This design was run with modified .lib files in place of the original ASAP7 PDK's. Gate delays, capacitances and power were changed (see the excerpt below), so these are not the results of the original ASAP7. The PDK's .lef, .gds and wire RC files are unchanged.

`config.mk`:
```
export PLATFORM = asap7
export DESIGN_NAME = alu_seq
export DESIGN_NICKNAME = d
export VERILOG_FILES = /design/src/rtl/alu_seq.sv
export SDC_FILE = /design/constraint.sdc
export NUM_CORES = 1
export LEC_CHECK = 0
export BUFFER_PORTS_ARGS = -buffer_cell BUFx4_ASAP7_75t_R
export CORE_MARGIN = 2
export CORE_UTILIZATION = 52
export CORNER = WC
export DETAILED_ROUTE_END_ITERATION = 8
export HOLD_SLACK_MARGIN = 2.0
export PLACE_DENSITY = 0.72
export SYNTH_ARGS = -nofsm -noshare
export SYNTH_HDL_FRONTEND = slang
export SYNTH_SLANG_ARGS = --single-unit
export WC_NLDM_LIB_FILES = /design/modified/asap7sc7p5t_AO_RVT_SS_nldm_211120.lib /design/modified/asap7sc7p5t_INVBUF_RVT_SS_nldm_220122.lib /design/modified/asap7sc7p5t_OA_RVT_SS_nldm_211120.lib /design/modified/asap7sc7p5t_SIMPLE_RVT_SS_nldm_211120.lib /design/modified/asap7sc7p5t_SEQ_RVT_SS_nldm_220123.lib
```
`constraint.sdc`:
```
# times in ps, capacitances in fF
create_clock -name clk -period 3130 [get_ports clk]
set_clock_uncertainty 15 [all_clocks]
set_input_delay 156.5 -clock clk [delete_from_list [all_inputs] [get_ports clk]]
set_output_delay 156.5 -clock clk [all_outputs]
set_load 2 [all_outputs]
```
`src/rtl/alu_seq.sv`:
```
// alu_seq: registered ALU with a start/busy/done handshake, an iterative
// shift-add multiplier (unsigned and signed) and ownership of the SREG.
module alu_seq #(
   parameter int WIDTH = 8
) (
   input  logic                 clk,
   input  logic                 reset,
   input  logic                 start,
   input  logic [3:0]           op,
   input  logic                 use_carry,
   input  logic [WIDTH-1:0]     arg1,
   input  logic [WIDTH-1:0]     arg2,
   input  logic                 sreg_write,
   input  logic [7:0]           sreg_wdata,
   output logic                 busy,
   output logic                 done,
   output logic [2*WIDTH-1:0]   result,
   output logic [7:0]           sreg
);

   localparam int M  = WIDTH - 1;
   localparam int CW = $clog2(WIDTH + 1);

   localparam logic [3:0] OP_ADD  = 4'd0;
   localparam logic [3:0] OP_SUB  = 4'd1;
   localparam logic [3:0] OP_MUL  = 4'd2;
   localparam logic [3:0] OP_MULS = 4'd3;
   localparam logic [3:0] OP_LSL  = 4'd4;
   localparam logic [3:0] OP_LSR  = 4'd5;
   localparam logic [3:0] OP_ASR  = 4'd6;
   localparam logic [3:0] OP_AND  = 4'd7;
   localparam logic [3:0] OP_OR   = 4'd8;
   localparam logic [3:0] OP_XOR  = 4'd9;
   localparam logic [3:0] OP_CP   = 4'd10;

   typedef enum logic {IDLE, MUL} state_t;
   state_t state, state_next;

   logic                 accept, is_mul, last_step;
   logic [2*WIDTH-1:0]   acc, mcand, addend, acc_next;
   logic [WIDTH-1:0]     mplier;
   logic [CW-1:0]        count;
   logic                 mul_signed;

   logic                 cin, v, c_out, is_shift, is_logic, keep_result;
   logic [WIDTH:0]       sum, diff;
   logic [WIDTH-1:0]     alu_res;
   logic [7:0]           alu_sreg, mul_sreg;

   assign busy      = (state == MUL);
   assign accept    = (state == IDLE) && start;
   assign is_mul    = (op == OP_MUL) || (op == OP_MULS);
   assign last_step = (state == MUL) && (count == CW'(1));

   always_ff @(posedge clk) begin
      if (reset) state <= IDLE;
      else       state <= state_next;
   end

   always_comb begin
      state_next = state;
      case (state)
         IDLE:    if (accept && is_mul) state_next = MUL;
         MUL:     if (last_step) state_next = IDLE;
         default: state_next = IDLE;
      endcase
   end

   // For MULS the multiplier MSB has negative weight, so the final partial product is subtracted.
   always_comb begin
      addend      = mplier[0] ? mcand : '0;
      acc_next    = (mul_signed && (count == CW'(1))) ? acc - addend : acc + addend;
      mul_sreg    = sreg;
      mul_sreg[0] = acc_next[2*WIDTH-1];
      mul_sreg[1] = (acc_next == '0);
   end

   always_comb begin
      cin         = use_carry & sreg[0];
      sum         = {1'b0, arg1} + {1'b0, arg2} + {{WIDTH{1'b0}}, cin};
      diff        = {1'b0, arg1} - {1'b0, arg2} - {{WIDTH{1'b0}}, cin};
      alu_res     = '0;
      alu_sreg    = sreg;
      keep_result = 1'b0;
      is_shift    = 1'b0;
      is_logic    = 1'b0;
      c_out       = 1'b0;
      v           = 1'b0;
      case (op)
         OP_ADD: begin
            alu_res     = sum[M:0];
            v           = (arg1[M] & arg2[M] & ~sum[M]) | (~arg1[M] & ~arg2[M] & sum[M]);
            alu_sreg[0] = sum[WIDTH];
            alu_sreg[1] = (sum[M:0] == '0);
            alu_sreg[2] = sum[M];
            alu_sreg[3] = v;
            alu_sreg[4] = sum[M] ^ v;
            alu_sreg[5] = (arg1[3] & arg2[3]) | (arg2[3] & ~sum[3]) | (~sum[3] & arg1[3]);
         end
         OP_SUB, OP_CP: begin
            alu_res     = (op == OP_CP) ? '0 : diff[M:0];
            keep_result = (op == OP_CP);
            v           = (arg1[M] & ~arg2[M] & ~diff[M]) | (~arg1[M] & arg2[M] & diff[M]);
            alu_sreg[0] = diff[WIDTH];
            alu_sreg[1] = (diff[M:0] == '0) & (~use_carry | sreg[1]);
            alu_sreg[2] = diff[M];
            alu_sreg[3] = v;
            alu_sreg[4] = diff[M] ^ v;
            alu_sreg[5] = (~arg1[3] & arg2[3]) | (arg2[3] & diff[3]) | (diff[3] & ~arg1[3]);
         end
         OP_LSL: begin
            alu_res     = {arg1[M-1:0], cin};
            c_out       = arg1[M];
            is_shift    = 1'b1;
            alu_sreg[5] = arg1[3];
         end
         OP_LSR: begin
            alu_res  = {cin, arg1[M:1]};
            c_out    = arg1[0];
            is_shift = 1'b1;
         end
         OP_ASR: begin
            alu_res  = {arg1[M], arg1[M:1]};
            c_out    = arg1[0];
            is_shift = 1'b1;
         end
         OP_AND: begin
            alu_res  = arg1 & arg2;
            is_logic = 1'b1;
         end
         OP_OR: begin
            alu_res  = arg1 | arg2;
            is_logic = 1'b1;
         end
         OP_XOR: begin
            alu_res  = arg1 ^ arg2;
            is_logic = 1'b1;
         end
         default: begin
            alu_res = '0;
         end
      endcase
      if (is_shift) begin
         alu_sreg[0] = c_out;
         alu_sreg[1] = (alu_res == '0);
         alu_sreg[2] = alu_res[M];
         alu_sreg[3] = alu_res[M] ^ c_out;
         alu_sreg[4] = c_out;
      end
      if (is_logic) begin
         alu_sreg[1] = (alu_res == '0);
         alu_sreg[2] = alu_res[M];
         alu_sreg[3] = 1'b0;
         alu_sreg[4] = alu_res[M];
      end
   end

   // Datapath: single-cycle ops finish on the accepting edge; multiplies step once per edge.
   always_ff @(posedge clk) begin
      if (reset) begin
         acc        <= '0;
         mcand      <= '0;
         mplier     <= '0;
         count      <= '0;
         mul_signed <= 1'b0;
         result     <= '0;
         done       <= 1'b0;
      end else begin
         done <= 1'b0;
         if (accept) begin
            if (is_mul) begin
               acc        <= '0;
               mcand      <= {{WIDTH{arg1[M] & (op == OP_MULS)}}, arg1};
               mplier     <= arg2;
               count      <= CW'(WIDTH);
               mul_signed <= (op == OP_MULS);
            end else begin
               done <= 1'b1;
               if (!keep_result) result <= {{WIDTH{1'b0}}, alu_res};
            end
         end else if (state == MUL) begin
            acc    <= acc_next;
            mcand  <= mcand << 1;
            mplier <= mplier >> 1;
            count  <= count - CW'(1);
            if (last_step) begin
               result <= acc_next;
               done   <= 1'b1;
            end
         end
      end
   end

   always_ff @(posedge clk) begin
      if (reset)                     sreg <= 8'h00;
      else if (sreg_write)           sreg <= sreg_wdata;
      else if (accept && !is_mul)    sreg <= alu_sreg;
      else if (last_step)            sreg <= mul_sreg;
   end

endmodule

```
`asap7_excerpts/config.mk`:
```
# Excerpt of asap7/config.mk
# The design's config.mk overrides what is set with ?=.
export DONT_USE_CELLS          = *x1p*_ASAP7* *xp*_ASAP7*
export DONT_USE_CELLS          += SDF* ICG*
export IO_PLACER_H             ?= M4
export IO_PLACER_V             ?= M5
export PLACE_DENSITY ?= 0.60
export MIN_ROUTING_LAYER       ?= M2
export MIN_CLK_ROUTING_LAYER   ?= M4
export MAX_ROUTING_LAYER       ?= M7
```
`asap7_excerpts/tech.lef`:
```
# Excerpt of asap7/lef/asap7_tech_1x_201209.lef
LAYER M2
  TYPE ROUTING ;
  DIRECTION HORIZONTAL ;
  WIDTH 0.018 ;
  PITCH 0.045 0.036 ;
END M2
LAYER M3
  TYPE ROUTING ;
  DIRECTION VERTICAL ;
  PITCH 0.036 ;
  WIDTH 0.018 ;
END M3
LAYER M4
  TYPE ROUTING ;
  DIRECTION HORIZONTAL ;
  PITCH 0.048 ;
  WIDTH 0.024 ;
END M4
LAYER M5
  TYPE ROUTING ;
  DIRECTION VERTICAL ;
  PITCH 0.048 ;
  WIDTH 0.024 ;
END M5
LAYER M6
  TYPE ROUTING ;
  DIRECTION HORIZONTAL ;
  PITCH 0.064 ;
  WIDTH 0.032 ;
END M6
LAYER M7
  TYPE ROUTING ;
  DIRECTION VERTICAL ;
  PITCH 0.064 ;
  WIDTH 0.032 ;
  TYPE ROUTING ;
  DIRECTION VERTICAL ;
END M7
# Excerpt of asap7/lef/asap7sc7p5t_28_R_1x_220121a.lef
SITE asap7sc7p5t
  CLASS CORE ;
  SIZE 0.054 BY 0.270 ;
END asap7sc7p5t
```
`asap7_excerpts/setRC.tcl`:
```
# Excerpt of asap7/setRC.tcl
# Resistance in kohm and capacitance in fF, per um of wire. Final timing uses extracted values instead.
set_layer_rc -layer M2 -resistance 4.62311E-02 -capacitance 1.84542E-01
set_layer_rc -layer M3 -resistance 3.63251E-02 -capacitance 1.53955E-01
set_layer_rc -layer M4 -resistance 2.03083E-02 -capacitance 1.89434E-01
set_layer_rc -layer M5 -resistance 1.93005E-02 -capacitance 1.71593E-01
set_layer_rc -layer M6 -resistance 1.18619E-02 -capacitance 1.76146E-01
set_layer_rc -layer M7 -resistance 1.25311E-02 -capacitance 1.47030E-01
set_wire_rc -signal -resistance 3.23151E-02 -capacitance 1.73323E-01
set_wire_rc -clock -resistance 5.13971E-02 -capacitance 1.44549E-01
```
`asap7_excerpts/modified/cells.lib`:
```
/* Modified .lib (not the original ASAP7 values) */
/* Excerpt of the modified library that the flow read. Cells: for some kinds of gate, the type with
   the most instances after synthesis of the first run. Some cells of the worst setup path after
   synthesis of the first run are included. Some of that path's arcs have their delay table, with
   only the index points near the path's slews and loads. Where several tables fit an arc's edges,
   the slowest sets its delay; tables that set no delay on this path are left out. The other tables
   are samples, cut to their first index points. All files have the units and conditions of the
   first. Everything else is left out. */
/* /design/modified/asap7sc7p5t_AO_RVT_SS_nldm_211120.lib (modified) */
library (asap7sc7p5t_AO_RVT_SS_nldm_211120) {
  delay_model : table_lookup;
  capacitive_load_unit (1,ff);
  leakage_power_unit : "1pW";
  time_unit : "1ps";
  voltage_unit : "1V";
  nom_voltage : 0.63;
  lu_table_template (delay_template_7x7_x1) {
    variable_1 : input_net_transition;
    variable_2 : total_output_net_capacitance;
  }
  cell (AO21x1_ASAP7_75t_R) {
    area : 0.08748;
    leakage_power () {
      value : 1834.91;
    }
    pin (Y) {
      direction : output;
      function : "(A1 * A2) + (B)";
      timing () {
        related_pin : "A1";
        timing_sense : positive_unate;
        timing_type : combinational;
        cell_rise (delay_template_7x7_x1) {
          index_1 ("5, 10, 20");
          index_2 ("0.72, 1.44, 2.88");
          values ( \
            "27.474, 33.3203, 44.0915", \
            "28.88, 34.7297, 45.4993", \
            "31.5992, 37.4108, 48.184" \
          );
        }
      }
    }
    pin (A1) {
      direction : input;
      capacitance : 0.463055;
    }
    pin (A2) {
      direction : input;
      capacitance : 0.475427;
    }
    pin (B) {
      direction : input;
      capacitance : 0.476227;
    }
  }
}
/* /design/modified/asap7sc7p5t_INVBUF_RVT_SS_nldm_220122.lib (modified) */
library (asap7sc7p5t_INVBUF_RVT_SS_nldm_211120) {
  lu_table_template (delay_template_7x7_x1) {
    variable_1 : input_net_transition;
    variable_2 : total_output_net_capacitance;
  }
  power_lut_template (power_template_7x7_x1) {
    variable_1 : input_transition_time;
    variable_2 : total_output_net_capacitance;
  }
  cell (BUFx2_ASAP7_75t_R) {
    area : 0.0729;
    leakage_power () {
      value : 2206.5;
    }
    pin (Y) {
      direction : output;
      function : "A";
      internal_power () {
        related_pin : "A";
        rise_power (power_template_7x7_x1) {
          index_1 ("5, 10, 20");
          index_2 ("1.44, 2.88");
          values ( \
            "0.246481, 0.257708", \
            "0.243074, 0.253924", \
            "0.235577, 0.244771" \
          );
        }
      }
    }
    pin (A) {
      direction : input;
      capacitance : 0.349485;
    }
  }
  cell (BUFx3_ASAP7_75t_R) {
    area : 0.08748;
    pin (Y) {
      direction : output;
      function : "A";
      timing () {
        related_pin : "A";
        timing_sense : positive_unate;
        timing_type : combinational;
        cell_fall (delay_template_7x7_x1) {
          index_1 ("10, 20");
          index_2 ("1.44, 2.88, 5.76");
          values ( \
            "28.8109, 32.5022, 38.6501", \
            "32.7942, 36.4892, 42.6521" \
          );
        }
      }
    }
    pin (A) {
      direction : input;
      capacitance : 0.405518;
    }
  }
  cell (INVx1_ASAP7_75t_R) {
    area : 0.04374;
    leakage_power () {
      value : 862.733;
    }
    pin (Y) {
      direction : output;
      function : "!A";
      timing () {
        related_pin : "A";
        timing_sense : negative_unate;
        timing_type : combinational;
        cell_rise (delay_template_7x7_x1) {
          index_1 ("5, 10");
          index_2 ("0.72, 1.44");
          values ( \
            "10.7309, 15.7932", \
            "12.6419, 17.7391" \
          );
        }
      }
    }
    pin (A) {
      direction : input;
      capacitance : 0.387773;
    }
  }
}
/* /design/modified/asap7sc7p5t_OA_RVT_SS_nldm_211120.lib (modified) */
library (asap7sc7p5t_OA_RVT_SS_nldm_211120) {
  lu_table_template (delay_template_7x7_x1) {
    variable_1 : input_net_transition;
    variable_2 : total_output_net_capacitance;
  }
  cell (OA211x2_ASAP7_75t_R) {
    area : 0.11664;
    leakage_power () {
      value : 2222.27;
    }
    pin (Y) {
      direction : output;
      function : "(A1 * B * C) + (A2 * B * C)";
    }
    pin (A1) {
      direction : input;
      capacitance : 0.36654;
    }
    pin (A2) {
      direction : input;
      capacitance : 0.389936;
    }
    pin (B) {
      direction : input;
      capacitance : 0.295603;
    }
    pin (C) {
      direction : input;
      capacitance : 0.303876;
    }
  }
  cell (OA21x2_ASAP7_75t_R) {
    area : 0.10206;
    pin (Y) {
      direction : output;
      function : "(A1 * B) + (A2 * B)";
      timing () {
        related_pin : "A2";
        timing_sense : positive_unate;
        timing_type : combinational;
        cell_rise (delay_template_7x7_x1) {
          index_1 ("10, 20, 40");
          index_2 ("1.44, 2.88, 5.76");
          values ( \
            "44.5271, 52.8279, 67.3018", \
            "49.2269, 57.4434, 71.8905", \
            "58.2643, 66.4454, 80.8461" \
          );
        }
      }
    }
    pin (A1) {
      direction : input;
      capacitance : 0.415534;
    }
    pin (A2) {
      direction : input;
      capacitance : 0.439768;
    }
    pin (B) {
      direction : input;
      capacitance : 0.430602;
    }
  }
}
/* /design/modified/asap7sc7p5t_SIMPLE_RVT_SS_nldm_211120.lib (modified) */
library (asap7sc7p5t_SIMPLE_RVT_SS_nldm_211120) {
  lu_table_template (delay_template_7x7_x1) {
    variable_1 : input_net_transition;
    variable_2 : total_output_net_capacitance;
  }
  power_lut_template (power_template_7x7_x1) {
    variable_1 : input_transition_time;
    variable_2 : total_output_net_capacitance;
  }
  cell (AND2x2_ASAP7_75t_R) {
    area : 0.08748;
    leakage_power () {
      value : 1445.41;
    }
    pin (Y) {
      direction : output;
      function : "(A * B)";
    }
    pin (A) {
      direction : input;
      capacitance : 0.313247;
    }
    pin (B) {
      direction : input;
      capacitance : 0.343272;
    }
  }
  cell (AND5x1_ASAP7_75t_R) {
    area : 0.11664;
    pin (Y) {
      direction : output;
      function : "(A * B * C * D * E)";
      timing () {
        related_pin : "E";
        timing_sense : positive_unate;
        timing_type : combinational;
        cell_rise (delay_template_7x7_x1) {
          index_1 ("5, 10, 20, 40");
          index_2 ("5.76, 11.52");
          values ( \
            "100.8, 142.381", \
            "102.185, 143.728", \
            "104.346, 145.91", \
            "107.925, 149.499" \
          );
        }
      }
    }
    pin (A) {
      direction : input;
      capacitance : 0.336717;
    }
    pin (B) {
      direction : input;
      capacitance : 0.30316;
    }
    pin (C) {
      direction : input;
      capacitance : 0.302233;
    }
    pin (D) {
      direction : input;
      capacitance : 0.302032;
    }
    pin (E) {
      direction : input;
      capacitance : 0.328646;
    }
  }
  cell (FAx1_ASAP7_75t_R) {
    area : 0.20412;
    pin (CON) {
      direction : output;
      function : "(!A * !B) + (!A * !CI) + (!B * !CI)";
      timing () {
        related_pin : "B";
        timing_sense : negative_unate;
        timing_type : combinational;
        when : "(A * !CI)";
        cell_fall (delay_template_7x7_x1) {
          index_1 ("20, 40, 80");
          index_2 ("0.72, 1.44, 2.88");
          values ( \
            "24.46, 30.4173, 41.9054", \
            "30.4702, 36.5041, 48.1202", \
            "40.2076, 47.9229, 60.6829" \
          );
        }
      }
    }
    pin (SN) {
      direction : output;
      function : "(A * B * !CI) + (A * !B * CI) + (!A * B * CI) + (!A * !B * !CI)";
    }
    pin (A) {
      direction : input;
      capacitance : 1.59735;
    }
    pin (B) {
      direction : input;
      capacitance : 1.74778;
    }
    pin (CI) {
      direction : input;
      capacitance : 1.32629;
    }
  }
  cell (MAJx2_ASAP7_75t_R) {
    area : 0.13122;
    leakage_power () {
      value : 3067.34;
    }
    pin (Y) {
      direction : output;
      function : "(A * B) + (A * C) + (B * C)";
    }
    pin (A) {
      direction : input;
      capacitance : 0.528086;
    }
    pin (B) {
      direction : input;
      capacitance : 0.993918;
    }
    pin (C) {
      direction : input;
      capacitance : 0.83849;
    }
  }
  cell (NAND2x1_ASAP7_75t_R) {
    area : 0.08748;
    leakage_power () {
      value : 1356.47;
    }
    pin (Y) {
      direction : output;
      function : "(!A) + (!B)";
      timing () {
        related_pin : "B";
        timing_sense : negative_unate;
        timing_type : combinational;
        cell_rise (delay_template_7x7_x1) {
          index_1 ("40, 80");
          index_2 ("1.44, 2.88, 5.76");
          values ( \
            "32.9142, 43.9292, 64.7677", \
            "44.0297, 58.9406, 81.5184" \
          );
        }
      }
    }
    pin (A) {
      direction : input;
      capacitance : 0.767666;
    }
    pin (B) {
      direction : input;
      capacitance : 0.767289;
    }
  }
  cell (NOR2x1_ASAP7_75t_R) {
    area : 0.08748;
    leakage_power () {
      value : 1082.02;
    }
    pin (Y) {
      direction : output;
      function : "(!A * !B)";
      timing () {
        related_pin : "A";
        timing_sense : negative_unate;
        timing_type : combinational;
        cell_rise (delay_template_7x7_x1) {
          index_1 ("5, 10");
          index_2 ("0.72, 1.44, 2.88");
          values ( \
            "20.0804, 26.7765, 40.0226", \
            "22.4306, 29.1764, 42.477" \
          );
        }
      }
    }
    pin (A) {
      direction : input;
      capacitance : 0.723958;
    }
    pin (B) {
      direction : input;
      capacitance : 0.735854;
    }
  }
  cell (OR3x1_ASAP7_75t_R) {
    area : 0.08748;
    leakage_power () {
      value : 1538.23;
    }
    pin (Y) {
      direction : output;
      function : "(A) + (B) + (C)";
    }
    pin (A) {
      direction : input;
      capacitance : 0.411884;
    }
    pin (B) {
      direction : input;
      capacitance : 0.383177;
    }
    pin (C) {
      direction : input;
      capacitance : 0.383568;
    }
  }
  cell (OR4x1_ASAP7_75t_R) {
    area : 0.10206;
    pin (Y) {
      direction : output;
      function : "(A) + (B) + (C) + (D)";
      timing () {
        related_pin : "D";
        timing_sense : positive_unate;
        timing_type : combinational;
        cell_fall (delay_template_7x7_x1) {
          index_1 ("20, 40");
          index_2 ("1.44, 2.88");
          values ( \
            "104.976, 121.028", \
            "110.055, 126.094" \
          );
        }
      }
    }
    pin (A) {
      direction : input;
      capacitance : 0.415491;
    }
    pin (B) {
      direction : input;
      capacitance : 0.38241;
    }
    pin (C) {
      direction : input;
      capacitance : 0.37939;
    }
    pin (D) {
      direction : input;
      capacitance : 0.39371;
    }
  }
  cell (XNOR2x2_ASAP7_75t_R) {
    area : 0.16038;
    leakage_power () {
      value : 2361.57;
    }
    pin (Y) {
      direction : output;
      function : "(A * B) + (!A * !B)";
      internal_power () {
        related_pin : "B";
        when : "!A";
        rise_power (power_template_7x7_x1) {
          index_1 ("5, 10");
          index_2 ("1.44, 2.88");
          values ( \
            "0.527563, 0.53509", \
            "0.522736, 0.530104" \
          );
        }
      }
    }
    pin (A) {
      direction : input;
      capacitance : 0.775884;
    }
    pin (B) {
      direction : input;
      capacitance : 0.73856;
    }
  }
  cell (XOR2x2_ASAP7_75t_R) {
    area : 0.16038;
    pin (Y) {
      direction : output;
      function : "(A * !B) + (!A * B)";
      timing () {
        related_pin : "B";
        timing_sense : negative_unate;
        timing_type : combinational;
        when : "A";
        cell_rise (delay_template_7x7_x1) {
          index_1 ("20, 40, 80");
          index_2 ("1.44, 2.88, 5.76");
          values ( \
            "86.3326, 96.0252, 112.711", \
            "97.0919, 106.758, 123.471", \
            "113.138, 122.779, 139.521" \
          );
        }
      }
    }
    pin (A) {
      direction : input;
      capacitance : 0.728639;
    }
    pin (B) {
      direction : input;
      capacitance : 0.774994;
    }
  }
}
/* /design/modified/asap7sc7p5t_SEQ_RVT_SS_nldm_220123.lib (modified) */
library (asap7sc7p5t_SEQ_RVT_SS_nldm_220123) {
  lu_table_template (delay_template_7x7) {
    variable_1 : input_net_transition;
    variable_2 : total_output_net_capacitance;
  }
  power_lut_template (passive_power_template_7x1) {
    variable_1 : input_transition_time;
  }
  cell (DFFHQNx1_ASAP7_75t_R) {
    area : 0.2916;
    leakage_power () {
      value : 2833.42;
    }
    pin (QN) {
      direction : output;
      function : "IQN";
      timing () {
        related_pin : "CLK";
        timing_sense : non_unate;
        timing_type : rising_edge;
        cell_fall (delay_template_7x7) {
          index_1 ("5, 10");
          index_2 ("1.44, 2.88, 5.76");
          values ( \
            "118.195, 138.204, 167.335", \
            "120.962, 140.991, 170.13" \
          );
        }
      }
    }
    pin (CLK) {
      direction : input;
      capacitance : 0.393041;
      internal_power () {
        when : "(!D * !QN)";
        fall_power (passive_power_template_7x1) {
          index_1 ("5, 10");
          values ( \
            "0.830396, 0.826526" \
          );
        }
      }
    }
    pin (D) {
      direction : input;
      capacitance : 0.461759;
    }
    ff (IQN,IQNN) {
      clocked_on : "CLK";
      next_state : "!D";
    }
  }
}
```
The following results are with the modified .lib, not the original.
# After elaboration in Yosys (flattened, before gate mapping)
# Index checks and enable logic that the tools add are counted.
[word_totals] ff_bits=71 in_bits=33 output_inout_bits=26
[op_classes] n_addsub=7 n_reduce_logical=29 n_eq_ne=16 mux=39 n_bitwise=38
[ops] op="2-to-1 mux 16 bit" n=13
[ops] op="case mux 8 bit (8 select lines)" n=1
[ops] op="2-to-1 mux 8 bit" n=5
[ops] op="logical NOT 8 bit" n=3
[ops] op="bitwise AND 1 bit" n=17
[ops] op="adder 16 bit" n=1
[ops] op="equality test 4 x 3 -> 1 bit, second input constant" n=4
[ops] op="logical NOT 16 bit" n=1
[ops] op="2-to-1 mux 4 bit" n=4
[ops] op="subtractor 16 bit" n=1
[ops] op="equality test 4 bit, second input constant" n=3
[ops] op="AND reduction 2 bit" n=6
[ops] op="case mux 5 bit (2 select lines)" n=1
[ops] op="adder 8 x 8 -> 9 bit" n=1
[ops] op="adder 9 x 1 -> 9 bit" n=1
[ops] op="2-to-1 mux 1 bit" n=9
[ops] op="subtractor 8 x 8 -> 9 bit" n=1
[ops] op="subtractor 9 x 1 -> 9 bit" n=1
[ops] op="bitwise AND 8 bit" n=1
[ops] op="equality test 4 x 1 -> 1 bit, second input constant" n=2
[ops] op="equality test 4 x 2 -> 1 bit, second input constant" n=2
[ops] op="inverter 1 bit" n=8
[ops] op="bitwise OR 8 bit" n=1
[ops] op="XOR 8 bit" n=1
[ops] op="other kinds (23)" n=41

# Depth between registers and ports, before layout
# Gate-level depths: netlist of the first run.
[depth] depth_word=11 ltp_mapped=18 ltp_nobuf=15

# Least setup slack after synthesis of the first run
# Ideal clock, no wire load.
[synth_path] kind="register to register" startpoint="reg count[2]" endpoint="reg sreg[1]" path_stages_with_launch=18 setup_time_ps=42.4 path_buffers=4 synth_period_minus_slack_ps=1097.3 t_arrival_ps=1039.9 t_required_ps=3072.6 path_slack_ps=2032.7 cell_sequence="DFFHQNx1 AND2x2 AND4x1 BUFx3 BUFx2 BUFx2 OR4x1 NAND2x1 FAx1 XOR2x2 XNOR2x2 AND4x1 AND3x1 AND5x1 AND4x1 AND5x1 OA21x2 BUFx2"
[synth_via] elab_chain_cells=7
[synth_lines] element="start, declared" line="42" source="logic [CW-1:0] count;"
[synth_lines] element="start signal, assigned" line="175" source="count <= CW'(WIDTH);"
[synth_lines] element="start signal, assigned" line="185" source="count <= count - CW'(1);"
[synth_lines] element="equality test 4 x 1 -> 1 bit *" line="53, 72"
[synth_lines] element="logical AND 1 bit" line="72" source="acc_next = (mul_signed && (count == CW'(1))) ? acc - addend : acc + addend;"
[synth_lines] element="2-to-1 mux 16 bit" line="72"
[synth_lines] element="logical NOT 16 bit" line="75" source="mul_sreg[1] = (acc_next == '0);"
[synth_lines] element="2-to-1 mux 2 bit" line="198" source="else if (last_step) sreg <= mul_sreg;"
[synth_lines] element="2-to-1 mux 6 bit" line="197" source="else if (accept && !is_mul) sreg <= alu_sreg;"
[synth_lines] element="2-to-1 mux 8 bit" line="196" source="else if (sreg_write) sreg <= sreg_wdata;"
[synth_lines] element="end signal, assigned" line="196"
[synth_lines] element="end signal, assigned" line="197"
[synth_lines] element="end signal, assigned" line="198"
[synth_lines] element="end, declared" line="18" source="output logic [7:0] sreg"
# Every way passes the cells marked *; elsewhere a longest branch is shown, timed or not. The select of a mux whose other input is x is not followed.
# A chain may end at the register's enable or synchronous reset.

# Final worst setup path of the first run
[layout_path] startpoint="reg mcand[5]" endpoint="reg sreg[0]"
[layout_via] elab_chain_cells=6
[layout_lines] element="start, declared" line="40" source="logic [2*WIDTH-1:0] acc, mcand, addend, acc_next;"
[layout_lines] element="start signal, assigned" line="173" source="mcand <= {{WIDTH{arg1[M] & (op == OP_MULS)}}, arg1};"
[layout_lines] element="start signal, assigned" line="183" source="mcand <= mcand << 1;"
[layout_lines] element="2-to-1 mux 16 bit *" line="71" source="addend = mplier[0] ? mcand : '0;"
[layout_lines] element="adder 16 bit or subtractor 16 bit (tied branches)" line="72"
[layout_lines] element="2-to-1 mux 16 bit *" line="72"
[layout_lines] element="2-to-1 mux 2 bit *" line="198"
[layout_lines] element="2-to-1 mux 6 bit *" line="197"
[layout_lines] element="2-to-1 mux 8 bit *" line="196"
# Marked as above.

# The excerpt's cells in the synthesized netlist of the first run
[synth_cell_usage] lib_cell="INVx1" n=89 area_um2=3.893
[synth_cell_usage] lib_cell="BUFx2" n=83 area_um2=6.051
[synth_cell_usage] lib_cell="DFFHQNx1" n=71 area_um2=20.704
[synth_cell_usage] lib_cell="AND2x2" n=54 area_um2=4.724
[synth_cell_usage] lib_cell="AO21x1" n=52 area_um2=4.549
[synth_cell_usage] lib_cell="OA211x2" n=48 area_um2=5.599
[synth_cell_usage] lib_cell="NOR2x1" n=48 area_um2=4.199
[synth_cell_usage] lib_cell="OR3x1" n=43 area_um2=3.762
[synth_cell_usage] lib_cell="XNOR2x2" n=37 area_um2=5.934
[synth_cell_usage] lib_cell="OA21x2" n=37 area_um2=3.776
[synth_cell_usage] lib_cell="NAND2x1" n=36 area_um2=3.149
[synth_cell_usage] lib_cell="OR4x1" n=21 area_um2=2.143
[synth_cell_usage] lib_cell="MAJx2" n=16 area_um2=2.100
[synth_cell_usage] lib_cell="AND5x1" n=14 area_um2=1.633
[synth_cell_usage] lib_cell="FAx1" n=8 area_um2=1.633
[synth_cell_usage] lib_cell="XOR2x2" n=6 area_um2=0.962
[synth_cell_usage] lib_cell="BUFx3" n=3 area_um2=0.262
[synth_cell_usage] lib_cell="other types (23)" n=236 area_um2=31.143
[synth_cell_usage] lib_cell="all cells" n=902 area_um2=106.215

# Worst setup path after synthesis of the first run, arc by arc
# Ideal clock, no wire load.
[synth_path_start] kind="register to register" launch_clk_at_ps=0.0
[synth_path_arcs] lib_cell="DFFHQNx1" arc="CLK to QN" edge_in_out="rise to fall" in_slew_ps=0.0 fanout=4 load_cap_fF=2.26 cell_delay_ps=126.8 t_out_ps=126.8
[synth_path_arcs] lib_cell="AND2x2" arc="B to Y" edge_in_out="fall to fall" in_slew_ps=74.3 fanout=2 load_cap_fF=0.66 cell_delay_ps=52.5 t_out_ps=179.4
[synth_path_arcs] lib_cell="AND4x1" arc="D to Y" edge_in_out="fall to fall" in_slew_ps=15.5 fanout=1 load_cap_fF=0.41 cell_delay_ps=27.9 t_out_ps=207.3
[synth_path_arcs] lib_cell="BUFx3" arc="A to Y" edge_in_out="fall to fall" in_slew_ps=12.1 fanout=8 load_cap_fF=3.61 cell_delay_ps=34.9 t_out_ps=242.2
[synth_path_arcs] lib_cell="BUFx2" arc="A to Y" edge_in_out="fall to fall" in_slew_ps=21.4 fanout=10 load_cap_fF=4.98 cell_delay_ps=47.8 t_out_ps=290.0
[synth_path_arcs] lib_cell="BUFx2" arc="A to Y" edge_in_out="fall to fall" in_slew_ps=34.7 fanout=10 load_cap_fF=5.15 cell_delay_ps=53.4 t_out_ps=343.4
[synth_path_arcs] lib_cell="OR4x1" arc="D to Y" edge_in_out="fall to fall" in_slew_ps=35.8 fanout=2 load_cap_fF=1.70 cell_delay_ps=111.9 t_out_ps=455.3
[synth_path_arcs] lib_cell="NAND2x1" arc="B to Y" edge_in_out="fall to rise" in_slew_ps=54.2 fanout=2 load_cap_fF=2.52 cell_delay_ps=46.2 t_out_ps=501.5
[synth_path_arcs] lib_cell="FAx1" arc="B to CON" edge_in_out="rise to fall" in_slew_ps=56.3 fanout=2 load_cap_fF=1.16 cell_delay_ps=38.5 t_out_ps=540.0
[synth_path_arcs] lib_cell="XOR2x2" arc="B to Y" edge_in_out="fall to rise" in_slew_ps=48.2 fanout=1 load_cap_fF=0.74 cell_delay_ps=95.7 t_out_ps=635.7
[synth_path_arcs] lib_cell="XNOR2x2" arc="B to Y" edge_in_out="rise to rise" in_slew_ps=26.8 fanout=3 load_cap_fF=1.85 cell_delay_ps=66.4 t_out_ps=702.1
[synth_path_arcs] lib_cell="AND4x1" arc="A to Y" edge_in_out="rise to rise" in_slew_ps=37.8 fanout=1 load_cap_fF=0.36 cell_delay_ps=49.0 t_out_ps=751.0
[synth_path_arcs] lib_cell="AND3x1" arc="C to Y" edge_in_out="rise to rise" in_slew_ps=20.0 fanout=1 load_cap_fF=0.33 cell_delay_ps=37.7 t_out_ps=788.7
[synth_path_arcs] lib_cell="AND5x1" arc="E to Y" edge_in_out="rise to rise" in_slew_ps=17.1 fanout=1 load_cap_fF=0.37 cell_delay_ps=64.8 t_out_ps=853.5
[synth_path_arcs] lib_cell="AND4x1" arc="D to Y" edge_in_out="rise to rise" in_slew_ps=23.0 fanout=1 load_cap_fF=0.33 cell_delay_ps=47.7 t_out_ps=901.3
[synth_path_arcs] lib_cell="AND5x1" arc="E to Y" edge_in_out="rise to rise" in_slew_ps=19.6 fanout=1 load_cap_fF=0.44 cell_delay_ps=65.9 t_out_ps=967.1
[synth_path_arcs] lib_cell="OA21x2" arc="A2 to Y" edge_in_out="rise to rise" in_slew_ps=23.8 fanout=1 load_cap_fF=0.35 cell_delay_ps=44.7 t_out_ps=1011.9
[synth_path_arcs] lib_cell="BUFx2" arc="A to Y" edge_in_out="rise to rise" in_slew_ps=18.4 fanout=1 load_cap_fF=0.46 cell_delay_ps=28.0 t_out_ps=1039.9
[synth_capture] t_arrival_ps=1039.9 t_required_ps=3072.6 path_slack_ps=2032.7

The following results are with the modified .lib, not the original.
==> summary.log, run 1 <==
qor: outcome.outcome completed
qor: synthesis.synthArstFlopShare 0%
qor: final_layout.fin_area 112.2 um2
qor: synthesis.synth.top_cells.by_area DFFHQNx1_ASAP7_75t_R, BUFx2_ASAP7_75t_R, XNOR2x2_ASAP7_75t_R
qor: final_layout.layout.nets 929
qor: timing.min_period 1131 ps
qor: global_routing.groute.usage.overall 8.549%
qor: route.via_per_inst 8.362
qor: die.die_width 18.29 um
qor: synthesis.post-synth-top-area-fraction 19.49%
qor: pwr.power_leakage 1467 nW
qor: setup_path.timing.critical_path.to sreg[0]
qor: place.place_area 109.4 um2
qor: clock_network.clock_sink_count 71
qor: synthesis.synthMostInstantiatedCell INVx1_ASAP7_75t_R
qor: clock_network.postCtsSetupBuffers 0
qor: clock_network.cts_tree built
qor: route.routed_wl 2441 um
qor: run.max_cap_viol_count 0
qor: setup_path.timing.critical_path.from_type flip-flop
qor: pwr.cellPowerDensity 881.1 nW/um2
qor: route.final_antenna_net_count 0
qor: die.io-pin-count 59
qor: route.route.layer.m2.wl 929 um
qor: clock_network.cts_resized 0
qor: global_routing.number_of_global_route_vias_before_repair 7195
qor: synthesis.syn-instance-count 902
qor: synthesis.yosysUniqueCellTypes 40
qor: setup_path.crit_arrival 1182 ps
qor: route.dr_total_vias 8337
qor: synthesis.share_of_synthesized_area_occupied_by_flip_flops_and_latches 19.49%
qor: route.detailroute.wirelength.m4 224 um
qor: timing.setup_violations 0
qor: pwr.max-vdd-ir-drop 0.0003057 V
qor: die.die_area 334.6 um2
qor: die.die_h 18.29 um
qor: hold_path.min_path_type in -> reg
qor: setup_path.critical_path.endpoint_type flip-flop
qor: setup_path.r2r.worst_path.cells 11
qor: global_routing.grt_pass1_wl 3788 um
qor: timing.rsz0062_at_grt false
qor: die.initial_core_util 53.27%
qor: timing.fmax 0.8841 GHz
qor: final_layout.n_antenna_cell 0
qor: setup_path.worst-endpoint-required 3181 ps
qor: clock_network.ctsHtreeMaxLevel 3
qor: timing.finalHoldViolCount 0
qor: clock_network.clk_root_buffer_cell BUFx4_ASAP7_75t_R
qor: setup_path.regToRegSetupSlack 1999 ps
qor: place.placement.io_buffers 58
qor: setup_path.critical_path.startpoint mcand[5]
qor: route.wl_m3 1249 um
qor: clock_network.cts_buffer_depth 2
qor: synthesis.ys_ff_latch 71
qor: clock_network.cts-buffers-inserted 9
qor: route.post-route-drc-count 0
qor: setup_path.regToRegStartpoint mcand[5]
qor: clock_network.clk_transition_reported_paths 45 ps
qor: synthesis.synth-warning-count 1
qor: final_layout.drive_gt1_share 36.95%
qor: synthesis.synth_top_flop_cell DFFHQNx1_ASAP7_75t_R
qor: die.fp.coreArea 199.4 um2
qor: setup_path.critical_path.max_fanout 11
qor: synthesis.yosysTopAreaCell DFFHQNx1_ASAP7_75t_R
qor: clock_network.cts_hold_buffers 0
qor: global_routing.maximum_number_of_pins_on_one_net_before_global_route_repair 46
qor: route.dr.pass1.iters 4
qor: pwr.power.total 0.09887 mW
qor: hold_path.whs_path_depth 3
qor: place.gp_congestion 0.5971
qor: synthesis.most_common_library_cells_after_synthesis INVx1_ASAP7_75t_R, BUFx2_ASAP7_75t_R, DFFHQNx1_ASAP7_75t_R
qor: timing.worst_slew_margin_rel 31.08%
qor: final_layout.flow.area_growth_from_synthesis 5.642%
qor: setup_path.reg_to_reg_end sreg[0]
qor: clock_network.clock_latency 101 ps
qor: synthesis.synth.avg_cell_area 0.1178 um2
qor: place.hpwl 1855 um
qor: route.routedWlPerCell 2.448 um
qor: die.std_cell_rows 52
qor: setup_path.worstSetupPathType reg -> reg
qor: synthesis.synth_fp_nets 943
qor: timing.layout_worst_path_cycle_share 36.14%
qor: timing.max_slew.worst_pin.slew 220.6 ps
qor: timing.fin_tns_setup 0 ps
qor: timing.maxSlewViolCount 0
qor: synthesis.syn_area 106.2 um2
qor: route.first_iter_violations 287
qor: global_routing.grt_residual_overflow 0
[sequential cells by signal (all words and copies together), names as in the netlist]
name,flops
result,16
done,1
mul_signed,1
busy,1
count,4
acc,16
mcand,16
sreg,8
mplier,8
[power breakdown]
part | internal (mW) | switching [mW]
clock network | 0.00948 | 0.00853
logic | 0.0238 | 0.0132
registers | 0.0415 | 0.00100
[per-layer routing]
layer	GRT usage, %	share of wire [%]
M7	0	0
M6	0	0.041
M5	1.420	1.5
M4	2.094	9.2
M3	17.73	51
M2	19.92	38
[final cells by class]
type	count	area (um2)
fillers	1081	87.19
multi-input cells	649	74.31
flip-flops and latches	71	20.75
repair buffers	68	7.377
inverters	89	3.893
well taps	104	3.033
clock inverters	7	1.925
clock buffers	9	0.9185
[placed cells by master, fill, tap and decap left out, types with 18 or more instances in the layout]
master and instances:
OAI21x1_ASAP7_75t_R 19, AOI21x1_ASAP7_75t_R 20, OR2x2_ASAP7_75t_R 23, OR3x1_ASAP7_75t_R 43, AND4x1_ASAP7_75t_R 18, BUFx4_ASAP7_75t_R 67, XNOR2x2_ASAP7_75t_R 37, OA211x2_ASAP7_75t_R 48
AND3x1_ASAP7_75t_R 33, NOR2x1_ASAP7_75t_R 48, AOI211x1_ASAP7_75t_R 27, OA21x2_ASAP7_75t_R 37, INVx1_ASAP7_75t_R 89, NAND2x1_ASAP7_75t_R 36, AO21x1_ASAP7_75t_R 52, OR4x1_ASAP7_75t_R 21
AND2x2_ASAP7_75t_R 54, DFFHQNx1_ASAP7_75t_R 69
[critical path, stage by stage (launching register included)]
cell,delay [ps]
DFFHQNx1_ASAP7_75t_R,192
AND3x1_ASAP7_75t_R,127
AOI21x1_ASAP7_75t_R,64
OA211x2_ASAP7_75t_R,88
OR4x1_ASAP7_75t_R,95
OR2x2_ASAP7_75t_R,84
OR4x1_ASAP7_75t_R,113
OA21x2_ASAP7_75t_R,63
OA211x2_ASAP7_75t_R,87
OA31x2_ASAP7_75t_R,62
OR3x1_ASAP7_75t_R,78
AOI221x1_ASAP7_75t_R,26
[worst min-delay path by stage]
| stage | endpoint | startpoint | slack (ps) |
|---|---|---|---|
| CTS | sreg[0] | sreg_wdata[0] | 79 |
| floorplan | mplier[3] | mplier[3] | 101 |
| finish | sreg[0] | sreg_wdata[0] | 81 |
| global route | sreg[0] | sreg_wdata[0] | 78 |
| global placement | mplier[3] | mplier[3] | 104 |
| detailed placement | result[7] | result[7] | 104 |
[kinds of logic (layout without fill, tap and decap cells)]
logic type / Yosys count / count (layout) / synth area share [%]
buffers and inverters: 182 / 173 / 10.54
flip-flops: 71 / 71 / 19.49
AO/OA/AOI/OAI: 279 / 279 / 33.45
AND/OR/NAND/NOR: 303 / 303 / 26.51
adder cells (fa/ha/maj): 24 / 24 / 3.514
XOR/XNOR: 43 / 43 / 6.493
[per-stage QoR]
step	worst slack, ps	cells	hold slack, ps	utilization (%)
final	1999	997	80.73	56.27
after global routing	1966	997	77.71	56.27
after CTS	2005	997	78.75	56.27
after detailed placement	2012	981	104.4	54.85
after global placement	2025	981	104.1	54.85
after floorplan	2033	902	100.6	-
No activity file was read; power rests on OpenSTA's default activity.
==> run 2, diff against run 1 <==
==> constraint.sdc (replaced) <==
# times in ps, capacitances in fF
create_clock -name clk -period 1080 [get_ports clk]
set_clock_uncertainty 15 [all_clocks]
set_input_delay 54 -clock clk [delete_from_list [all_inputs] [get_ports clk]]
set_output_delay 54 -clock clk [all_outputs]
set_load 2 [all_outputs]
The following results are with the modified .lib, not the original.
==> run 2 against run 1 <==
Against the previous run: flip-flop and latch count is the same; routed wire length grew 0.90%; sequential power grew to 2.9 times the previous value; die area is the same; non-clock buffer count grew 32; worst setup slack lost 2000 ps; clock power grew to 2.9 times the previous value; sequential share of layout area shrank 0.67 points; largest power group unchanged; critical path depth grew 1; fmax grew 6.9%; utilization grew 2.1 points; design area grew 3.7%.
==> summary.log, run 2 (same netlist as run 1, synthesis figures left out) <==
qor: outcome.outcome completed
qor: global_routing.grt_residual_overflow 0
qor: die.io-pin-count 59
qor: setup_path.worst-endpoint-required 1136 ps
qor: timing.postLayoutSetupSlackWorst 21.88 ps
qor: timing.worst_slew_margin_rel 36.46%
qor: clock_network.clk_root_buffer_cell BUFx4_ASAP7_75t_R
qor: global_routing.grt_pass1_wl 3815 um
qor: place.placement.io_buffers 58
qor: route.via_per_inst 8.249
qor: setup_path.critical_path.slowest_cell DFFHQNx1_ASAP7_75t_R
qor: die.die_area 334.6 um2
qor: route.routed_wl 2463 um
qor: hold_path.holdCritStartpoint reset
qor: die.die_h 18.29 um
qor: clock_network.cts_buffer_depth 2
qor: pwr.cellPowerDensity 2518 nW/um2
qor: timing.rsz0062_at_grt false
qor: timing.layout_worst_path_cycle_share 97.97%
qor: clock_network.clock_sink_count 71
qor: place.gp_congestion 0.5993
qor: place.detailedPlace.worstSlack 29.42 ps
qor: hold_path.min_path_type in -> reg
qor: route.dr_total_vias 8488
qor: die.die_width 18.29 um
qor: run.max_cap_viol_count 0
qor: final_layout.n_fill_cell 1108
qor: die.fp.coreArea 199.4 um2
qor: route.routedWlPerCell 2.394 um
qor: route.dr.pass1.iters 4
qor: setup_path.worstSetupPathType reg -> reg
qor: setup_path.critical_path.endpoint_type flip-flop
qor: final_layout.reg.largest.list acc (16), mcand (16), result (16)
qor: final_layout.drive_gt1_share 39.14%
qor: setup_path.critical_path.cell_chain NAND2x1 > OR4x1 > BUFx6f > AND5x1 > OR4x1 > OR2x2 > OR3x1 > OA211x2 > XNOR2x2 > AND3x1 > AND5x1 > OA21x2
qor: setup_path.critical_path.max_fanout 21
qor: clock_network.clk_transition_reported_paths 43 ps
qor: route.final_antenna_net_count 0
qor: timing.setup_violations 0
qor: final_layout.postLayoutCoreUtil 58.38%
qor: global_routing.maximum_number_of_pins_on_one_net_before_global_route_repair 36
qor: final_layout.n_antenna_cell 0
qor: final_layout.final-seq-area 20.75 um2
qor: timing.finalHoldViolCount 0
qor: timing.max_slew.worst_pin.slew 203.3 ps
qor: setup_path.timing.critical_path.from_type flip-flop
qor: setup_path.worstPathBufferInverterCount 1
qor: clock_network.ctsHtreeMaxLevel 3
qor: place.hpwl 1902 um
qor: final_layout.layout_common_cells INVx1_ASAP7_75t_R, DFFHQNx1_ASAP7_75t_R, BUFx4_ASAP7_75t_R
qor: pwr.power_leakage 1613 nW
qor: timing.fmax 0.9451 GHz
qor: pwr.max-vdd-ir-drop 0.0007484 V
qor: setup_path.crit_arrival 1114 ps
qor: clock_network.cts-buffers-inserted 9
qor: clock_network.clock_latency 101 ps
qor: setup_path.slowest_delay 153 ps
qor: route.post-route-drc-count 0
qor: global_routing.groute.usage.overall 8.567%
qor: timing.min_period 1058 ps
qor: final_layout.area_occupied_by_multi_input_gates 74.31 um2
qor: setup_path.worst_path_dominant_cell_family simple AND/OR/NAND/NOR gates
qor: final_layout.flow.area_growth_from_synthesis 9.596%
qor: die.initial_core_util 53.27%
qor: final_layout.layout.nets 961
qor: timing.fin_tns_setup 0 ps
qor: setup_path.critical_path.startpoint count[2]
qor: clock_network.cts_tree built
qor: die.std_cell_rows 52
qor: setup_path.regToRegStartpoint count[2]
qor: timing.maxSlewViolCount 0
qor: route.first_iter_violations 214
qor: global_routing.number_of_global_route_vias_before_repair 7339
qor: final_layout.layout.cells.most_common INVx1_ASAP7_75t_R
==> run 2: cell count changes in the layout (fill, tap and decap cells not counted) <==
cell,change
INVx11_ASAP7_75t_R,+1
BUFx2_ASAP7_75t_R,+5
CKINVDCx11_ASAP7_75t_R,-1
BUFx12f_ASAP7_75t_R,+1
BUFx6f_ASAP7_75t_R,+26
CKINVDCx8_ASAP7_75t_R,+1
CKINVDCx6p67_ASAP7_75t_R,-1
==> run 2: final cells by class <==
class | instances | share of cell area, %
multi-input combinational | 649 | 63.84
clock inverter | 7 | 1.465
timing repair buffer | 100 | 10.13
sequential | 71 | 17.82
tap | 104 | 2.605
inverter | 89 | 3.344
clock buffer | 9 | 0.7891
==> run 2: final timing paths <==
check	endpoint	slack, ps	cells past startpoint
min reg2reg	mplier[6]	106	1
min	result[0]	9	2
max	sreg[1]	22	12
max reg2reg	sreg[1]	22	12
==> run 2: per-layer routing <==
layer  track usage [%]  routed length (um)
M2               20.28                 938
M3               17.46                1242
M4               2.163                 240
M5               1.420                  41
M6                   0                   0
M7                   0                   0
==> run 2: through the flow <==
step | hold WS [ps] | instance area (um2) | power, mW | std cells
finish | 9.186 | 116.4 | 0.2931 | 1029
global route | 5.166 | 116.4 | 0.2996 | 1029
CTS | 2.203 | 116.0 | 0.2923 | 1026
detailed placement | 101.6 | 113.2 | 0.2443 | 1007
global placement | 100.5 | 113.2 | 0.2439 | 1007
floorplan | 55.42 | 106.3 | 0.2240 | 902
==> run 2: repair_timing <==
item / in CTS / in global routing
resized for setup: 0 / 1
setup buffers: 0 / 1
endpoints found under the setup margin: 0 / 4
hold endpoints to repair: 2 / 2
hold buffers: 3 / 2
==> run 2: where the power goes <==
group / switching (mW) / internal (mW)
Combinational: 0.0396 / 0.0773
Clock: 0.0248 / 0.0273
Sequential: 0.00230 / 0.120
Total: 0.0667 / 0.225
==> run 3, diff against run 2 <==
--- a/config.mk
+++ b/config.mk
@@ -5,6 +5,7 @@
 export SDC_FILE = /design/constraint.sdc
 export NUM_CORES = 1
 export LEC_CHECK = 0
+export ABC_AREA = 1
 export BUFFER_PORTS_ARGS = -buffer_cell BUFx4_ASAP7_75t_R
 export CORE_MARGIN = 2
 export CORE_UTILIZATION = 52
The following results are with the modified .lib, not the original.
==> run 3 against run 2 <==
Against the previous run: synthesized cell count is 25% higher; sequential share of layout area is 0.95 points lower; critical endpoint unchanged; final cell count is 20% higher; routed wire length is 5.4% higher; critical path type unchanged.
==> summary.log, run 3 <==
qor: route.dr_total_vias 8859
qor: synthesis.syn_area 116.5 um2
qor: final_layout.drive_gt1_share 20.50%
qor: timing.setup_violations 0
qor: pwr.power.clock.fraction 23.2%
qor: pwr.max-vdd-ir-drop 0.001008 V
qor: final_layout.layout.cells.most_common INVx1_ASAP7_75t_R
qor: final_layout.flow.area_growth_from_synthesis 5.445%
qor: timing.postLayoutSetupSlackWorst 118.6 ps
qor: route.via_per_inst 7.173
qor: global_routing.number_of_global_route_vias_before_repair 7982
qor: route.post-route-drc-count 0
qor: pwr.switching_power 0.07765 mW
qor: pwr.cellPowerDensity 2601 nW/um2
qor: setup_path.timing.critical_path.from_type flip-flop
qor: die.fp.coreArea 217.3 um2
qor: synthesis.ys_ff_latch 71
qor: pwr.cell_internal_pwr 0.2402 mW
qor: timing.fin_tns_setup 0 ps
qor: setup_path.slowest_delay 151 ps
qor: setup_path.worstSetupPathType reg -> reg
qor: setup_path.critical_path.endpoint_type flip-flop
qor: timing.max_slew.worst_pin.slew 260.8 ps
qor: clock_network.cts_buffer_depth 2
qor: setup_path.crit_arrival 1009 ps
qor: synthesis.synth.avg_cell_area 0.1037 um2
qor: clock_network.cts_tree built
qor: global_routing.groute.usage.overall 8.619%
qor: final_layout.layout.nets 1164
qor: clock_network.cts_resized 0
qor: pwr.power_leakage 1632 nW
qor: route.routed_wl 2597 um
qor: synthesis.synthMostInstantiatedCell INVx1_ASAP7_75t_R
qor: place.detailedPlace.worstSlack 141.1 ps
qor: place.hpwl 2071 um
qor: setup_path.worst-endpoint-required 1127 ps
qor: die.io-pin-count 59
qor: route.dr.pass1.iters 4
qor: clock_network.ctsHtreeMaxLevel 3
qor: synthesis.synth_top_flop_cell DFFHQNx1_ASAP7_75t_R
qor: clock_network.clock_latency 98 ps
qor: setup_path.critical_path.slowest_cell DFFHQNx1_ASAP7_75t_R
qor: synthesis.most_common_library_cells_after_synthesis INVx1_ASAP7_75t_R, NAND2x1_ASAP7_75t_R, AOI21x1_ASAP7_75t_R
qor: timing.maxSlewViolCount 0
qor: pwr.swShare 24.31%
qor: clock_network.clk_transition_reported_paths 40 ps
qor: synthesis.post-synth-top-area-fraction 17.77%
qor: setup_path.cpMostUsedCell NAND2x1_ASAP7_75t_R
qor: die.initial_core_util 53.60%
qor: synthesis.yosysUniqueCellTypes 35
qor: clock_network.cts-buffers-inserted 9
qor: route.final_antenna_net_count 0
qor: timing.min_period 961.4 ps
qor: clock_network.clock_sink_count 71
qor: global_routing.maximum_number_of_pins_on_one_net_before_global_route_repair 44
qor: route.routedWlPerCell 2.103 um
qor: synthesis.synthArstFlopShare 0%
qor: clock_network.clk_root_buffer_cell BUFx4_ASAP7_75t_R
qor: die.die_width 18.97 um
qor: timing.layout_worst_path_cycle_share 89.01%
qor: synthesis.share_of_synthesized_area_occupied_by_flip_flops_and_latches 17.77%
qor: hold_path.min_path_type in -> reg
qor: die.die_area 359.7 um2
qor: final_layout.layout_common_cells INVx1_ASAP7_75t_R, NAND2x1_ASAP7_75t_R, AOI21x1_ASAP7_75t_R
qor: timing.finalHoldViolCount 0
qor: place.gp_congestion 0.5830
qor: timing.worst_slew_margin_rel 18.50%
qor: setup_path.critical_path.max_fanout 39
qor: pwr.p_comb_share 37.6%
qor: setup_path.critical_path.cell_chain NAND2x1 > INVx1 > NAND3x1 > BUFx6f > INVx1 > NAND2x1 > AOI21x1 > NOR2x1 > NAND2x1 > NAND2x1 > AOI21x1 > OAI21x1 > AOI21x1 > INVx1 > NAND2x1 > AOI21x1 > NAND2x1 > OAI21x1 > NAND2x1 > AOI21x1
qor: die.die_h 18.97 um
qor: die.std_cell_rows 54
qor: run.max_cap_viol_count 0
qor: synthesis.yosysTopAreaCell DFFHQNx1_ASAP7_75t_R
qor: synthesis.synth-warning-count 1
qor: synthesis.synth_fp_nets 1164
qor: outcome.outcome completed
qor: timing.fmax 1.040 GHz
qor: final_layout.n_antenna_cell 0
qor: pwr.pwr-share-seq 39.3%
qor: synthesis.syn-instance-count 1123
qor: final_layout.n_fill_cell 1223
qor: place.placement.io_buffers 58
qor: global_routing.grt_pass1_wl 4072 um
qor: final_layout.reg.largest.list acc (16), mcand (16), result (16)
qor: route.first_iter_violations 169
qor: synthesis.synth.top_cells.by_area DFFHQNx1_ASAP7_75t_R, NAND2x1_ASAP7_75t_R, AOI21x1_ASAP7_75t_R
qor: timing.rsz0062_at_grt false
qor: global_routing.grt_residual_overflow 0
run 3: cell count changes after synthesis, sizes merged, moves of 21 or more:
cell / previous run / this run
OA211: 48 / 19
OR2: 23 / 2
AOI21: 20 / 113
INV: 89 / 245
XNOR2: 37 / 2
OR4: 21 / 0
AOI211: 27 / 4
NAND2: 36 / 201
NAND3: 5 / 52
OR3: 43 / 13
run 3: metrics by stage:
step	std cells	power (mW)	utilization, %	cell area (um2)	hold slack (ps)
floorplan	1123	0.2326	-	116.5	47.76
global placement	1214	0.2483	55.31	120.2	93.37
detailed placement	1214	0.2489	55.31	120.2	93.11
CTS	1235	0.3193	56.52	122.8	9.064
global route	1235	0.3265	56.52	122.8	9.243
finish	1235	0.3195	56.52	122.8	10.98
run 3: logic make-up after synthesis:
logic type	Yosys count	share of synthesized area (%)
AND/OR/NAND/NOR	393	33.33
flip-flops	71	17.77
AO/OA/AOI/OAI	308	30.57
XOR/XNOR	11	1.515
adder cells (fa/ha/maj)	13	1.965
buffers and inverters	327	14.85
run 3: power groups by stage:
| stage | clock [mW] | sequential, mW | combinational [mW] |
|---|---|---|---|
| after floorplan | 0 | 0.130 | 0.103 |
| after global placement | 0 | 0.130 | 0.118 |
| after detailed placement | 0 | 0.130 | 0.119 |
| after CTS | 0.0742 | 0.125 | 0.120 |
| after global routing | 0.0759 | 0.126 | 0.125 |
| final | 0.0740 | 0.125 | 0.120 |
run 3: final timing paths:
| kind | slack (ps) | from | end | depth (start not counted) |
|---|---|---|---|---|
| max reg2reg | 119 | count[1] | sreg[1] | 20 |
| min | 11 | reset | acc[3] | 2 |
| max | 119 | count[1] | sreg[1] | 20 |
| min reg2reg | 112 | result[6] | result[6] | 1 |
run 3: worst max-delay path: cells and delay by family, from the launching register on:
kind / cells / cell delay [ps]
flops: 1 / 151
buf+inv: 4 / 161
simple gates: 9 / 331
compound gates: 7 / 245
run 3: layer usage:
metal,track usage (%),vias to the layer above,wire length [um]
M6,0,2,0
M4,1.620,58,215
M1,-,3542,-
M3,18.75,436,1348
M5,1.356,2,49
M2,19.45,4819,979
M7,0.1250,-,4
run 3: layout make-up:
cell class	count	area [um2]	area share (%)
clock buffers	12	1.997	1.626
clock inverters	3	0.1895	0.1543
inverters	245	10.91	8.879
multi-input cells	725	78.48	63.90
flip-flops and latches	71	20.72	16.87
well taps	108	3.149	2.564
repair buffers	71	7.377	6.007
run 3: what timing repair did:
action	CTS	global route
hold buffers	6	0
setup buffers	0	0
hold endpoints to repair	4	0
